`src/rtl/bcd_key_entry.sv`:
```
// Debounced 10-key BCD keypad front end with a shifting multi-digit entry register.
// One key press yields one KEY_VLD pulse; debounced multi-key chords yield one ERR pulse instead.
module bcd_key_entry #(
    parameter int DIGITS    = 4,
    parameter int DB_CYCLES = 4
) (
    input  logic                         CLK,
    input  logic                         RST_N,
    input  logic [9:0]                   D,
    input  logic                         CLR,
    output logic [3:0]                   KEY_BIN,
    output logic                         KEY_VLD,
    output logic                         CHK,
    output logic                         ERR,
    output logic [4*DIGITS-1:0]          VAL,
    output logic [$clog2(DIGITS+1)-1:0]  CNT,
    output logic                         FULL
);

    localparam int VW = 4 * DIGITS;
    localparam int CW = $clog2(DIGITS + 1);
    localparam logic [CW-1:0] CNT_MAX = CW'(DIGITS);
    localparam logic [CW-1:0] CNT_ONE = CW'(1);
    localparam logic [7:0]    DB_LAST = 8'(DB_CYCLES);

    typedef enum logic [1:0] {
        IDLE     = 2'd0,
        DEBOUNCE = 2'd1,
        HELD     = 2'd2,
        RELEASE  = 2'd3
    } state_t;

    state_t      state_r;
    logic [9:0]  smp_r;
    logic [7:0]  db_cnt_r;

    logic        accept_s;
    logic        key_ok_s;
    logic [3:0]  key_s;
    logic        offer_s;

    function automatic logic is_one_hot(input logic [9:0] v);
        return (v != 10'd0) && ((v & (v - 10'd1)) == 10'd0);
    endfunction

    function automatic logic [3:0] encode_key(input logic [9:0] v);
        logic [3:0] k;
        k = 4'd0;
        for (int i = 0; i < 10; i++) begin
            if (v[i]) begin
                k = 4'(i);
            end
        end
        return k;
    endfunction

    // Acceptance edge detection; when accepting, D equals the captured sample so D is decoded directly.
    always_comb begin
        accept_s = 1'b0;
        case (state_r)
            IDLE:     accept_s = (D != 10'd0) && (DB_LAST == 8'd1);
            DEBOUNCE: accept_s = (D == smp_r) && ((db_cnt_r + 8'd1) == DB_LAST);
            default:  accept_s = 1'b0;
        endcase
        key_ok_s = is_one_hot(D);
        key_s    = encode_key(D);
        offer_s  = accept_s && key_ok_s;
    end

    // Debounce FSM with registered key code, pulses and held indication.
    always_ff @(posedge CLK or negedge RST_N) begin
        if (!RST_N) begin
            state_r  <= IDLE;
            smp_r    <= 10'd0;
            db_cnt_r <= 8'd0;
            KEY_BIN  <= 4'd0;
            KEY_VLD  <= 1'b0;
            ERR      <= 1'b0;
            CHK      <= 1'b0;
        end else begin
            KEY_VLD <= 1'b0;
            ERR     <= 1'b0;
            if (accept_s) begin
                if (key_ok_s) begin
                    KEY_BIN <= key_s;
                    KEY_VLD <= 1'b1;
                end else begin
                    ERR <= 1'b1;
                end
            end
            case (state_r)
                IDLE: begin
                    if (D != 10'd0) begin
                        smp_r <= D;
                        if (accept_s) begin
                            state_r  <= HELD;
                            db_cnt_r <= 8'd0;
                            CHK      <= 1'b1;
                        end else begin
                            state_r  <= DEBOUNCE;
                            db_cnt_r <= 8'd1;
                        end
                    end
                end
                DEBOUNCE: begin
                    if (D != smp_r) begin
                        state_r  <= IDLE;
                        db_cnt_r <= 8'd0;
                    end else if (accept_s) begin
                        state_r  <= HELD;
                        db_cnt_r <= 8'd0;
                        CHK      <= 1'b1;
                    end else begin
                        db_cnt_r <= db_cnt_r + 8'd1;
                    end
                end
                HELD: begin
                    if (D == 10'd0) begin
                        // The entry edge already counts as the first release sample.
                        if (DB_LAST == 8'd1) begin
                            state_r  <= IDLE;
                            db_cnt_r <= 8'd0;
                            CHK      <= 1'b0;
                        end else begin
                            state_r  <= RELEASE;
                            db_cnt_r <= 8'd1;
                        end
                    end
                end
                RELEASE: begin
                    if (D != 10'd0) begin
                        state_r  <= HELD;
                        db_cnt_r <= 8'd0;
                    end else if ((db_cnt_r + 8'd1) == DB_LAST) begin
                        state_r  <= IDLE;
                        db_cnt_r <= 8'd0;
                        CHK      <= 1'b0;
                    end else begin
                        db_cnt_r <= db_cnt_r + 8'd1;
                    end
                end
                default: begin
                    state_r  <= IDLE;
                    db_cnt_r <= 8'd0;
                    CHK      <= 1'b0;
                end
            endcase
        end
    end

    // Entry register: CLR takes effect before a digit offered on the same edge.
    always_ff @(posedge CLK or negedge RST_N) begin
        if (!RST_N) begin
            VAL  <= '0;
            CNT  <= '0;
            FULL <= 1'b0;
        end else if (offer_s && CLR) begin
            VAL  <= VW'(key_s);
            CNT  <= CNT_ONE;
            FULL <= (CNT_MAX == CNT_ONE);
        end else if (offer_s && !FULL) begin
            VAL  <= (VAL << 3'd4) | VW'(key_s);
            CNT  <= CNT + CNT_ONE;
            FULL <= ((CNT + CNT_ONE) == CNT_MAX);
        end else if (CLR) begin
            VAL  <= '0;
            CNT  <= '0;
            FULL <= 1'b0;
        end else begin
            VAL  <= VAL;
            CNT  <= CNT;
            FULL <= FULL;
        end
    end

endmodule

```
`config.mk`:
```
export PLATFORM = asap7
export DESIGN_NAME = bcd_key_entry
export DESIGN_NICKNAME = d
export VERILOG_FILES = /design/src/rtl/bcd_key_entry.sv
export SDC_FILE = /design/constraint.sdc
export NUM_CORES = 1
export LEC_CHECK = 0
export BUFFER_PORTS_ARGS = -buffer_cell BUFx3_ASAP7_75t_R
export CORE_ASPECT_RATIO = 1.2
export CORE_MARGIN = 1
export CORE_UTILIZATION = 35
export CORNER = TC
export DETAILED_ROUTE_END_ITERATION = 10
export PLACE_DENSITY = 0.6
export REMOVE_ABC_BUFFERS = 1
export SYNTH_ARGS = -nofsm -noshare
export SYNTH_HDL_FRONTEND = slang
export SYNTH_SLANG_ARGS = --single-unit
```
`constraint.sdc`:
```
# times in ps, capacitances in fF
create_clock -name CLK -period 1060 [get_ports CLK]
set_clock_uncertainty 20 [all_clocks]
set_input_delay 318 -clock CLK [delete_from_list [all_inputs] [get_ports CLK]]
set_output_delay 318 -clock CLK [all_outputs]
set_load 1 [all_outputs]
```
; Yosys cells after proc, flatten, opt, wreduce, memory -nomap -nowiden
; Cells that the tools add are included.
[totals]
latch_bits = 0
out_inout_bits = 27
ramBits = 0
mem_count = 0
register_bits = 47
word_cells = 91
mem_bits_ro = 0
in_bits = 13
[op_classes]
multipliers = 0
n_eq_ne = 14
n_reduce_logical = 17
muxes = 45
bitwise_logic = 2
order_cmp = 0
div_mod_pow = 0
n_addsub = 3
shift = 0
[op_table]
columns = operator, n
row1 = $mux W16, 3
row2 = $mux W8, 6
row3 = $pmux W8 S4, 1
row4 = $mux W4, 7
row5 = $logic_not A10 Y1, 2
row6 = $mux W2, 8
row7 = $or A16 B4 Y16, 1
row8 = $mux W1, 15
row9 = $and A10 B10 Y10, 1
row10 = $eq A10 B10 Y1, 1
row11 = $ne A10 B10 Y1, 1
row12 = $ne A2 B2 Y1 const B, 5
row13 = $reduce_bool A10 Y1, 1
row14 = $sub A10 B1 Y10 const B, 1
row15 = $mux W3, 3
row16 = $add A8 B1 Y8 const B, 1
row17 = $eq A8 B3 Y1 const B, 1
row18 = $pmux W2 S4, 1
row19 = $ne A3 B3 Y1 const B, 2
row20 = $reduce_and A2 Y1, 3
row21 = $reduce_bool A3 Y1, 2
row22 = $logic_and A1 B1 Y1, 5
row23 = $reduce_and A5 Y1, 1
row24 = $eq A2 B2 Y1 const B, 2
row25 = other kinds (7), 7

; Longest topological paths before layout
; Gate-level depths: netlist of run 1.
[depth]
ltp_word = 12
mapped_depth = 9
depth_no_buf = 6

; Least setup slack after synthesis of run 1
; OpenSTA, ideal clock, no wires.
[synth_path]
path_type = in2reg
startpoint = in D[5]
endpoint = reg CNT[1]
arrival_time_ps = 580.4
required_ps = 1015.9
stages = 9
path_slack_ps = 435.5
setup_ps = 24.1
path_buffers = 3
cell_sequence = BUFx4f -> OR4x1 -> BUFx6f -> OR4x1 -> OA31x2 -> OR3x2 -> BUFx6f -> OR4x1 -> AOI21x1
[synth_via]
elab_chain_cells = 8
elab_cells_between_ends = 14
classes_between = add/sub (1) / eq/ne (1) / mux (3) / bitwise (1) / reduce/logical (8)
[synth_rtl]
columns = element, line
row1 = start: declaration, 9  ; input logic [9:0] D,
row2 = $sub A10 B1 Y10, 43  ; return (v != 10'd0) && ((v & (v - 10'd1)) == 10'd0);
row3 = $and A10 B10 Y10, 43
row4 = $logic_not A10 Y1, 43
row5 = $logic_and A1 B1 Y1, 43
row6 = $logic_and A1 B1 Y1 (*), 67  ; offer_s = accept_s && key_ok_s;
row7 = $logic_and A1 B1 Y1, 161  ; end else if (offer_s && !FULL) begin
row8 = $mux W3, 161
row9 = $mux W3, 157  ; end else if (offer_s && CLR) begin
row10 = end signal: assignment, 163  ; CNT <= CNT + CNT_ONE;
row11 = end: declaration, 16  ; output logic [$clog2(DIGITS+1)-1:0] CNT,
; Every way passes the cells marked *; elsewhere a longest branch is shown, timed or not.
; A chain may end at the register's enable or synchronous reset.

; Worst setup path in the final report of run 1
[layout_path]
startpoint = in D[5]
endpoint = reg FULL
[layout_via]
elab_chain_cells = 8
elab_cells_between_ends = 14
classes_between = add/sub (1) / eq/ne (1) / mux (3) / bitwise (1) / reduce/logical (8)
[layout_rtl]
columns = element, line
row1 = $sub A10 B1 Y10, 43
row2 = $and A10 B10 Y10, 43
row3 = $logic_not A10 Y1, 43
row4 = $logic_and A1 B1 Y1, 43
row5 = $logic_and A1 B1 Y1 (*), 67
row6 = $logic_and A1 B1 Y1, 161
row7 = $mux W1, 161
row8 = $mux W1, 157
row9 = end signal: assignment, 160  ; FULL <= (CNT_MAX == CNT_ONE);
row10 = end signal: assignment, 164  ; FULL <= ((CNT + CNT_ONE) == CNT_MAX);
row11 = end: declaration, 17  ; output logic FULL
; Marked as above.

==> summary.txt, run 1 <==
CTS clk-pin slew, worst paths: 28 ps
design area: 50.0 µm²
register area: 17.8 µm²
Seq/Total Area, Yosys: 41.5%
area delta synth->final: 16.6%
Die Ht: 14.1 µm
clock latency at the later pin of the worst-skew pair: 59 ps
Port Buffers: 39
Leak: 0.0363 µW
Avg Vias per Cell: 6.24
Area contributors post-synth: DFFASRHQNx1 (42%), AO21x1 (5.9%), OA21x2 (5.7%)
Placed Area: 49.1 µm²
Cell Chain, Critical Path: BUFx3, OR4x1, OR4x1, OA31x2, OR3x2, OR5x1, AOI21x1
DIE AREA: 171 µm²
Initial Utilization: 35.9%
Tightest Pin Transition: 149 ps
syn_area_per_cell: 0.143 µm²
Slowest-stage cell, CP: OR3x2
Pwr Density: 2070 nW/µm²
GP Congestion: 0.524
Final Max Slew Viols: 0
share of post-route cells with drive strength above 1: 28.5%
Final Hold Fails: 0
gate count of the mapped netlist: 301
Tmin final: 610 ps
M4 GRT Util: 1.79%
WL final: 795 µm
fin util: 41.9%
Post-Syn Area: 42.9 µm²
area of the core: 119 µm²
global-route usage over all layers: 5.81%
WP buf/inv: 1
fill count: 652
critical path class: input pin to flip-flop
grt M3 use: 12.5%
Synth Register Bits: 47
WHS: 41.0 ps
hpwl dp: 584 µm
Multi-input gate area: 21.4 µm²
Routed WL per cell: 1.72 µm
first-pass GRT wire length: 1.30 mm
CTS tree: done
Netlist cell types: 36
Fin Setup TNS: 0 ps
Final Setup Violations: 0
VDD IR max: 0.669 mV
RSZ-0062 raised after global routing: no
clock root buffer: BUFx4
GR Layer Usage M2: 12.4%
I/O Pins: 40
post-CTS sizing: 0
DIE WIDTH: 12.1 µm
Async SR Flop Fraction: 100%
H-tree Lvls: 2
Worst EP arrival: 629 ps
Detail Route Antenna Nets: 0
family with the most delay on the worst path: simple AND/OR/NAND/NOR gates
global routing's busiest layer: M3
GR Overflow Total: 0
CP max stage delay: 67 ps
Final Cycle Share: 57.6%
post-CTS setup buffer count: 0
# diodes: 0
vias in the first global route: 2780
most frequent CP cell: OR4x1
Nets: 387
Critical Path Start Type: input pin
Synth area leader: DFFASRHQNx1
top-area cell type share of the netlist area: 41.5%
Cell Rows: 44
overall power: 103 µW
status: completed
worst path required time: 1079 ps
DRT Pass-1 Iters: 3
nature of the critical path endpoint: flip-flop
pin count of the biggest net entering global routing: 48
DRC viols: 0
CTS Buffer Depth: 2
crit-path max FO: 24
hold buffers post-CTS: 0
Max Cap Viol: 0
worst rel slew slack: 53.6%
Top FF cell, synth: DFFASRHQNx1
routed via count: 2887
clock sink count: 47
CTS Buf Count: 5
DR iter-0 viols: 54
synth warn: 1
HP Class: flip-flop to flip-flop
fmax: 1.64 GHz
layer usage:
layer | part of all wire [%] | wire length [µm]
M2 | 39 | 314
M3 | 52 | 413
M4 | 6.4 | 51
M5 | 1.9 | 15
M6 | 0 | 0
M7 | 0 | 0
worst reg2reg max path, stage delays in order (launching register included):
cell and delay [ps]:
DFFASRHQNx1 98, AO21x1 40, OR5x1 49, NOR3x1 23, NAND3x1 44, OR2x2 48
AOI221x1 17
synthesized netlist by cell type, types with 2 or more instances:
cell type / instances
AND3x1: 3
BUFx3: 2
AOI221x1: 2
AO21x1: 29
NOR2x1: 17
NAND3x1: 2
OR5x1: 3
INVx1: 44
OA21x2: 24
AND5x1: 4
XOR2x2: 4
OR2x2: 7
OR4x1: 9
XNOR2x2: 9
OAI21x1: 4
AOI211x1: 13
AOI21x1: 6
DFFASRHQNx1: 47
OR3x1: 17
NOR3x1: 5
OA31x2: 2
NAND2x1: 10
OA211x2: 6
BUFx6f: 4
BUFx2: 12
AND2x2: 4
OAI22x1: 3
stage by stage:
| stage | worst slack (ps) | std cells |
|---|---|---|
| final | 450 | 463 |
| after global routing | 445 | 463 |
| after CTS | 453 | 463 |
| after detailed placement | 386 | 455 |
| after global placement | 389 | 455 |
| after floorplan | 430 | 328 |
worst paths after layout:
path | startpoint | endpoint | slack (ps) | depth (start not counted)
max reg2reg | state_r[0] | VAL[13] | 702 | 6
min in group asynchronous | RST_N | state_r[0] | 256 | 1
max | D[5] | FULL | 450 | 7
min | VAL[0] | VAL[4] | 41 | 1
max in group asynchronous | RST_N | db_cnt_r[7] | 728 | 1
min reg2reg | VAL[0] | VAL[4] | 41 | 1
power by group:
group / leakage (µW) / switching [µW] / internal, µW
Combinational: 0.0278 / 12.6 / 11.3
Clock: 0.00111 / 17.8 / 13.4
Sequential: 0.00739 / 6.97 / 41.3
cell type report:
class / count / share of cell area, %
multi-input cells: 190 / 42.7
flip-flops and latches: 47 / 35.6
repair buffers: 39 / 6.82
well taps: 88 / 5.13
tie cells: 47 / 4.11
inverters: 44 / 3.85
clock buffers: 6 / 1.43
clock inverters: 2 / 0.350
cells in the final DEF (no fill, tap or decap), drive strengths merged:
cell type / Yosys / routed
OR2: 7 / 7
AOI21: 6 / 6
OA31: 2 / 2
NAND2: 10 / 10
OR5: 3 / 3
OAI22: 3 / 3
NAND3: 2 / 2
NOR3: 5 / 5
NOR2: 17 / 17
XNOR2: 9 / 9
TIEHI: 1 / 47
MAJ: 1 / 1
OA211: 6 / 6
INV: 44 / 46
DFFASRHQN: 47 / 47
OA21: 24 / 24
AND2: 4 / 4
OR4: 9 / 9
AO22: 2 / 2
AOI211: 13 / 13
AND4: 1 / 1
AND5: 4 / 4
AND3: 4 / 4
AO21: 29 / 29
BUF: 19 / 45
XOR2: 4 / 4
AOI221: 2 / 2
AO32: 1 / 1
OAI21: 4 / 4
OR3: 18 / 18
cell families after synthesis:
kind of cell	count (synthesis)	synth area share [%]
AOI/OAI and AO/OA	92	25.2
adders and majority gates	1	0.306
xor gates and xnor gates	13	4.86
buffers and inverters	63	8.57
other	1	0.102
DFF	47	41.5
and+or+nand+nor	84	19.4
sequential cells by signal, summed over array words and instances (netlist names):
name and cells:
CHK 1, CNT 3, ERR 1, FULL 1, KEY_BIN 4, KEY_VLD 1, VAL 16, db_cnt_r 8
smp_r 10, state_r 2
Power figures use the tool's default switching activity.
==> run 2, diff against run 1 <==
Settings changed: PLACE_DENSITY 0.6 to 0.62.
Clock period 1060 ps to 545 ps, I/O delays scaled along.
==> run 2 against run 1 <==
Setup slack worse by 360 ps. Via count is 3.2% higher. Sequential power is 95% higher. Cell count is 0.22% higher. Register-to-register slack worse by 510 ps. Critical path type unchanged.
==> summary.txt, run 2 (synthesized netlist as in run 1, its figures left out) <==
clock sink count: 47 (unchanged)
hold buffers post-CTS: 0 (unchanged)
pin count of the biggest net entering global routing: 48 (unchanged)
Worst EP arrival: 475 ps (-154 ps)
DRT Pass-1 Iters: 2 (-1)
Fin Setup TNS: 0 ps (unchanged)
CTS clk-pin slew, worst paths: 27 ps (about the same)
clock latency at the later pin of the worst-skew pair: 58 ps (about the same)
DRC viols: 0 (unchanged)
critical path class: input pin to flip-flop
most frequent cells in the layout: DFFASRHQNx1 (47), TIEHIx1 (47), INVx1 (44)
Final Hold Fails: 0 (unchanged)
CTS Buffer Depth: 2 (unchanged)
# diodes: 0 (unchanged)
Leak: 0.0369 µW (+1.7%)
Nets: 388 (+0.26%)
status: completed
CTS tree: done
Final Setup Violations: 0 (unchanged)
Initial Utilization: 35.9% (unchanged)
DR iter-0 viols: 85 (+57%)
Pwr Density: 4250 nW/µm² (+110%)
overall power: 214 µW (+110%)
share of post-route cells with drive strength above 1: 28.7% (+0.19 points)
DIE AREA: 171 µm² (unchanged)
clock root buffer: BUFx4
RSZ-0062 raised after global routing: no
area of the core: 119 µm² (unchanged)
Port Buffers: 39 (unchanged)
GR Overflow Total: 0 (unchanged)
Largest regs: VAL x16, smp_r x10, db_cnt_r x8
WL final: 797 µm (+0.25%)
GP Congestion: 0.548 (+4.6%)
fin util: 42.2% (+0.27 points)
hpwl dp: 594 µm (+1.6%)
DIE WIDTH: 12.1 µm (unchanged)
CTS Buf Count: 5 (unchanged)
HP Class: flip-flop to flip-flop
VDD IR max: 1.71 mV (+160%)
Detail Route Antenna Nets: 0 (unchanged)
Die Ht: 14.1 µm (unchanged)
post-CTS setup buffer count: 0 (unchanged)
routed via count: 2979 (+3.2%)
Avg Vias per Cell: 6.42 (+3.0%)
area delta synth->final: 17.4%
Tightest Pin Transition: 147 ps (-1.80 ps)
Critical Path Start Type: input pin
Cell Rows: 44 (unchanged)
H-tree Lvls: 2 (unchanged)
first-pass GRT wire length: 1.33 mm (+2.5%)
nature of the critical path endpoint: flip-flop
fmax: 2.21 GHz
Tmin final: 453 ps
worst path required time: 567 ps (-512 ps)
Final Max Slew Viols: 0 (unchanged)
crit-path max FO: 17 (-29%)
fill count: 612 (-6.1%)
I/O Pins: 40 (unchanged)
Top reg by flops: VAL
Final Cycle Share: 83.2%
global-route usage over all layers: 5.91% (+0.10 points)
worst rel slew slack: 54.1% (+0.56 points)
Largest register FFs: 16 (unchanged)
vias in the first global route: 2785 (+0.18%)
Routed WL per cell: 1.72 µm (about the same)
post-CTS sizing: 0 (unchanged)
Max Cap Viol: 0 (unchanged)
==> run 2: cell types whose count changed in the layout (fill, tap and decap cells not counted) <==
cell and delta:
BUFx10 +2, INVx4 -2, BUFx3 +1
==> run 2: routing by layer <==
layer  part of all wire [%]  routed length, µm  global-route usage [%]
M7                        0                  0                       0
M6                        0                  0                       0
M5                      2.0                 16                    1.31
M4                      7.2                 57                    1.67
M3                       51                408                    12.1
M2                       40                315                    13.6
==> run 2: path summary, 6_finish.rpt <==
path,startpoint,end,depth (start not counted),slack [ps]
worst max-delay path,D[3],KEY_BIN[3],8,92
min in group asynchronous,RST_N,CHK,1,104
worst max register to register,state_r[0],VAL[13],6,189
max in group asynchronous,RST_N,VAL[10],1,366
worst min register to register,VAL[1],VAL[5],1,37
worst min-delay path,VAL[1],VAL[5],1,37
==> run 2: report_power, final <==
group          total [µW]  switching, µW  internal (µW)
Sequential           94.1           13.6           80.4
Clock                73.0           33.4           39.7
Combinational        46.6           24.7           21.9
Total                 214           71.7            142
==> run 2: cell type report <==
| class | instances | area (µm²) | area share (%) |
|---|---|---|---|
| Clock buffer | 8 | 1.12 | 2.23 |
| Inverter | 44 | 1.92 | 3.82 |
| Multi-Input combinational cell | 190 | 21.4 | 42.4 |
| Tap cell | 88 | 2.57 | 5.10 |
| Sequential cell | 47 | 17.8 | 35.4 |
| Timing Repair Buffer | 40 | 3.50 | 6.95 |
| Tie cell | 47 | 2.06 | 4.08 |
==> run 2: critical path, cell delays in order <==
cell and delay (ps):
BUFx3 22, OR4x1 69, OR4x1 46, OA31x2 31
OR3x2 58, BUFx3 37, NOR2x1 19, OA21x2 26
==> run 2: per-stage QoR <==
stage	hold slack [ps]	worst slack [ps]	cells	instance area (µm²)
CTS	37.7	93.4	464	50.3
global route	39.6	84.0	464	50.3
floorplan	38.7	69.9	328	43.2
global placement	40.5	36.6	456	49.2
detailed placement	41.7	33.2	456	49.2
finish	37.4	91.6	464	50.3
==> run 3, diff against run 2 <==
Clock period 545 ps to 370 ps, I/O delays scaled along.
==> run 3 against run 2 <==
Count of clock-buffer cells in the layout fell by 2. Non-clock buffer count rose by 40. Critical path depth did not move. Die area did not move. Sequential share of layout area fell by 2.2 points.
==> summary.txt, run 3 (synthesized netlist as in run 1, its figures left out) <==
clock root buffer: BUFx4
M4 WL: 53 µm (-7.0%)
worst rel slew slack: 47.3% (-6.9 points)
clock latency at the later pin of the worst-skew pair: 58 ps (about the same)
M2 Routed Length: 327 µm (+3.8%)
Port Buffers: 39 (unchanged)
Die Ht: 14.1 µm (unchanged)
CTS clk-pin slew, worst paths: 26 ps (about the same)
Gate power share: 27.5% (+5.7 points)
routed via count: 3084 (+3.5%)
Largest regs: VAL x16, smp_r x10, db_cnt_r x8
hold path depth: 1 (unchanged)
RSZ-0062 raised after global routing: no
placed cell count: 496 (+8.8%)
WHS: 39.4 ps (+1.94 ps)
clock sink count: 47 (unchanged)
DRC viols: 0 (unchanged)
Slowest-stage cell, CP: OR4x1
Final Setup Violations: 0 (unchanged)
WL final: 828 µm (+3.9%)
pin count of the biggest net entering global routing: 48 (unchanged)
NetSw: 108 µW (+50%)
Avg Vias per Cell: 6.12 (-4.7%)
first-pass GRT wire length: 1.39 mm (+3.8%)
Cell Rows: 44 (unchanged)
CTS Buf Count: 5 (unchanged)
Top reg by flops: VAL
area of the core: 119 µm² (unchanged)
HP Class: flip-flop to flip-flop
status: completed
DRT Pass-1 Iters: 2 (unchanged)
design area: 53.7 µm² (+6.7%)
DIE WIDTH: 12.1 µm (unchanged)
most frequent cells in the layout: BUFx3 (75), DFFASRHQNx1 (47), TIEHIx1 (47)
Cell Chain, Critical Path: BUFx3, OR4x1, OR4x1, OA31x2, OR3x2, BUFx6f, NOR2x1, OA21x2
post-CTS sizing: 0 (unchanged)
Placed Area: 53.0 µm² (+7.7%)
Pwr Density: 5510 nW/µm² (+30%)
vias in the first global route: 2955 (+6.1%)
I/O Pins: 40 (unchanged)
WP buf/inv: 2 (unchanged)
Final Cycle Share: 97.0%
CP max stage delay: 56 ps (-13 ps)
global-route usage over all layers: 6.14% (+0.23 points)
Final Hold Fails: 0 (unchanged)
Clk pwr share: 26.7% (-7.5 points)
# diodes: 0 (unchanged)
Tmin final: 359 ps
crit-path max FO: 14 (-3)
GP Congestion: 0.524 (-4.4%)
worst path required time: 391 ps (-175 ps)
H-tree Lvls: 2 (unchanged)
WP depth: 8 (unchanged)
Largest register FFs: 16 (unchanged)
hold buffers post-CTS: 0 (unchanged)
WL M3: 430 µm (+5.4%)
most frequent CP cell: OR4x1
post-CTS setup buffer count: 0 (unchanged)
CTS tree: done
nature of the critical path endpoint: flip-flop
hpwl dp: 636 µm (+7.2%)
family with the most delay on the worst path: simple AND/OR/NAND/NOR gates
Nets: 428 (+10%)
fin util: 45.0% (+2.8 points)
FF-to-FF path depth: 6 (unchanged)
area delta synth->final: 25.3%
Critical Path Start Type: input pin
commonest non-fill, non-tap cell in the layout: BUFx3
register share of total power: 45.8% (+1.8 points)
GR Overflow Total: 0 (unchanged)
Leak: 0.0434 µW (+17%)
Post-Layout Cell Count: 504 (+8.6%)
share of post-route cells with drive strength above 1: 35.6% (+6.9 points)
Tightest Pin Transition: 169 ps (+22.0 ps)
DR iter-0 viols: 94 (+11%)
Final Max Slew Viols: 0 (unchanged)
DIE AREA: 171 µm² (unchanged)
Max Cap Viol: 0 (unchanged)
fmax: 2.79 GHz
Detail Route Antenna Nets: 0 (unchanged)
CTS Buffer Depth: 2 (unchanged)
Initial Utilization: 35.9% (unchanged)
VDD IR max: 2.18 mV (+28%)
Routed WL per cell: 1.64 µm (-4.4%)
P_int: 188 µW (+32%)
Worst EP arrival: 380 ps (-95 ps)
critical path class: input pin to flip-flop
Sw Ratio: 36.4% (+2.9 points)
[run 3: changes by cell type in the layout (fill, tap and decap cells not counted)]
cell,before,now
BUFx2,0,1
BUFx3,40,75
BUFx6f,0,5
INVx3,0,2
BUFx10,3,0
[run 3: worst paths after layout]
path                       slack [ps]          to      from
setup / recovery                   11  KEY_BIN[2]      D[3]
hold / removal                     39      VAL[7]    VAL[3]
setup reg to reg                   30      CNT[2]  smp_r[7]
hold reg to reg                    39      VAL[7]    VAL[3]
max in group asynchronous         237  KEY_BIN[0]     RST_N
min in group asynchronous          45    smp_r[8]     RST_N
[run 3: metal layers]
metal	GRT usage, %	part of all wire, %
M2	13.5	39
M3	13.1	52
M4	1.69	6.4
M5	1.31	1.9
M6	0	0
M7	0	0
[run 3: layout make-up]
| cell class | instances | area [µm²] |
|---|---|---|
| fill | 607 | 65.6 |
| inverter | 44 | 1.92 |
| clock buffer | 6 | 0.583 |
| tie | 47 | 2.06 |
| timing repair buffer | 80 | 7.29 |
| sequential | 47 | 17.8 |
| multi-input combinational | 190 | 21.4 |
| clock inverter | 2 | 0.146 |
| tap | 88 | 2.57 |
[run 3: metrics by stage]
stage	TNS (ps)	worst slack, ps	total power [µW]
3_5_place_dp	-1488	-49.2	220
2_1_floorplan	-773	-52.6	193
4_1_cts	0	13.9	299
6_report	0	11.0	296
3_3_place_gp	-1333	-43.7	219
5_1_grt	0	7.09	308
[run 3: power by group through the flow]
stage	sequential, µW	combinational (µW)	clock (µW)
2_1_floorplan	139	53.6	0
3_3_place_gp	139	80.7	0
3_5_place_dp	139	81.5	0
4_1_cts	135	81.7	81.4
5_1_grt	137	86.0	85.4
6_report	135	81.5	79.0
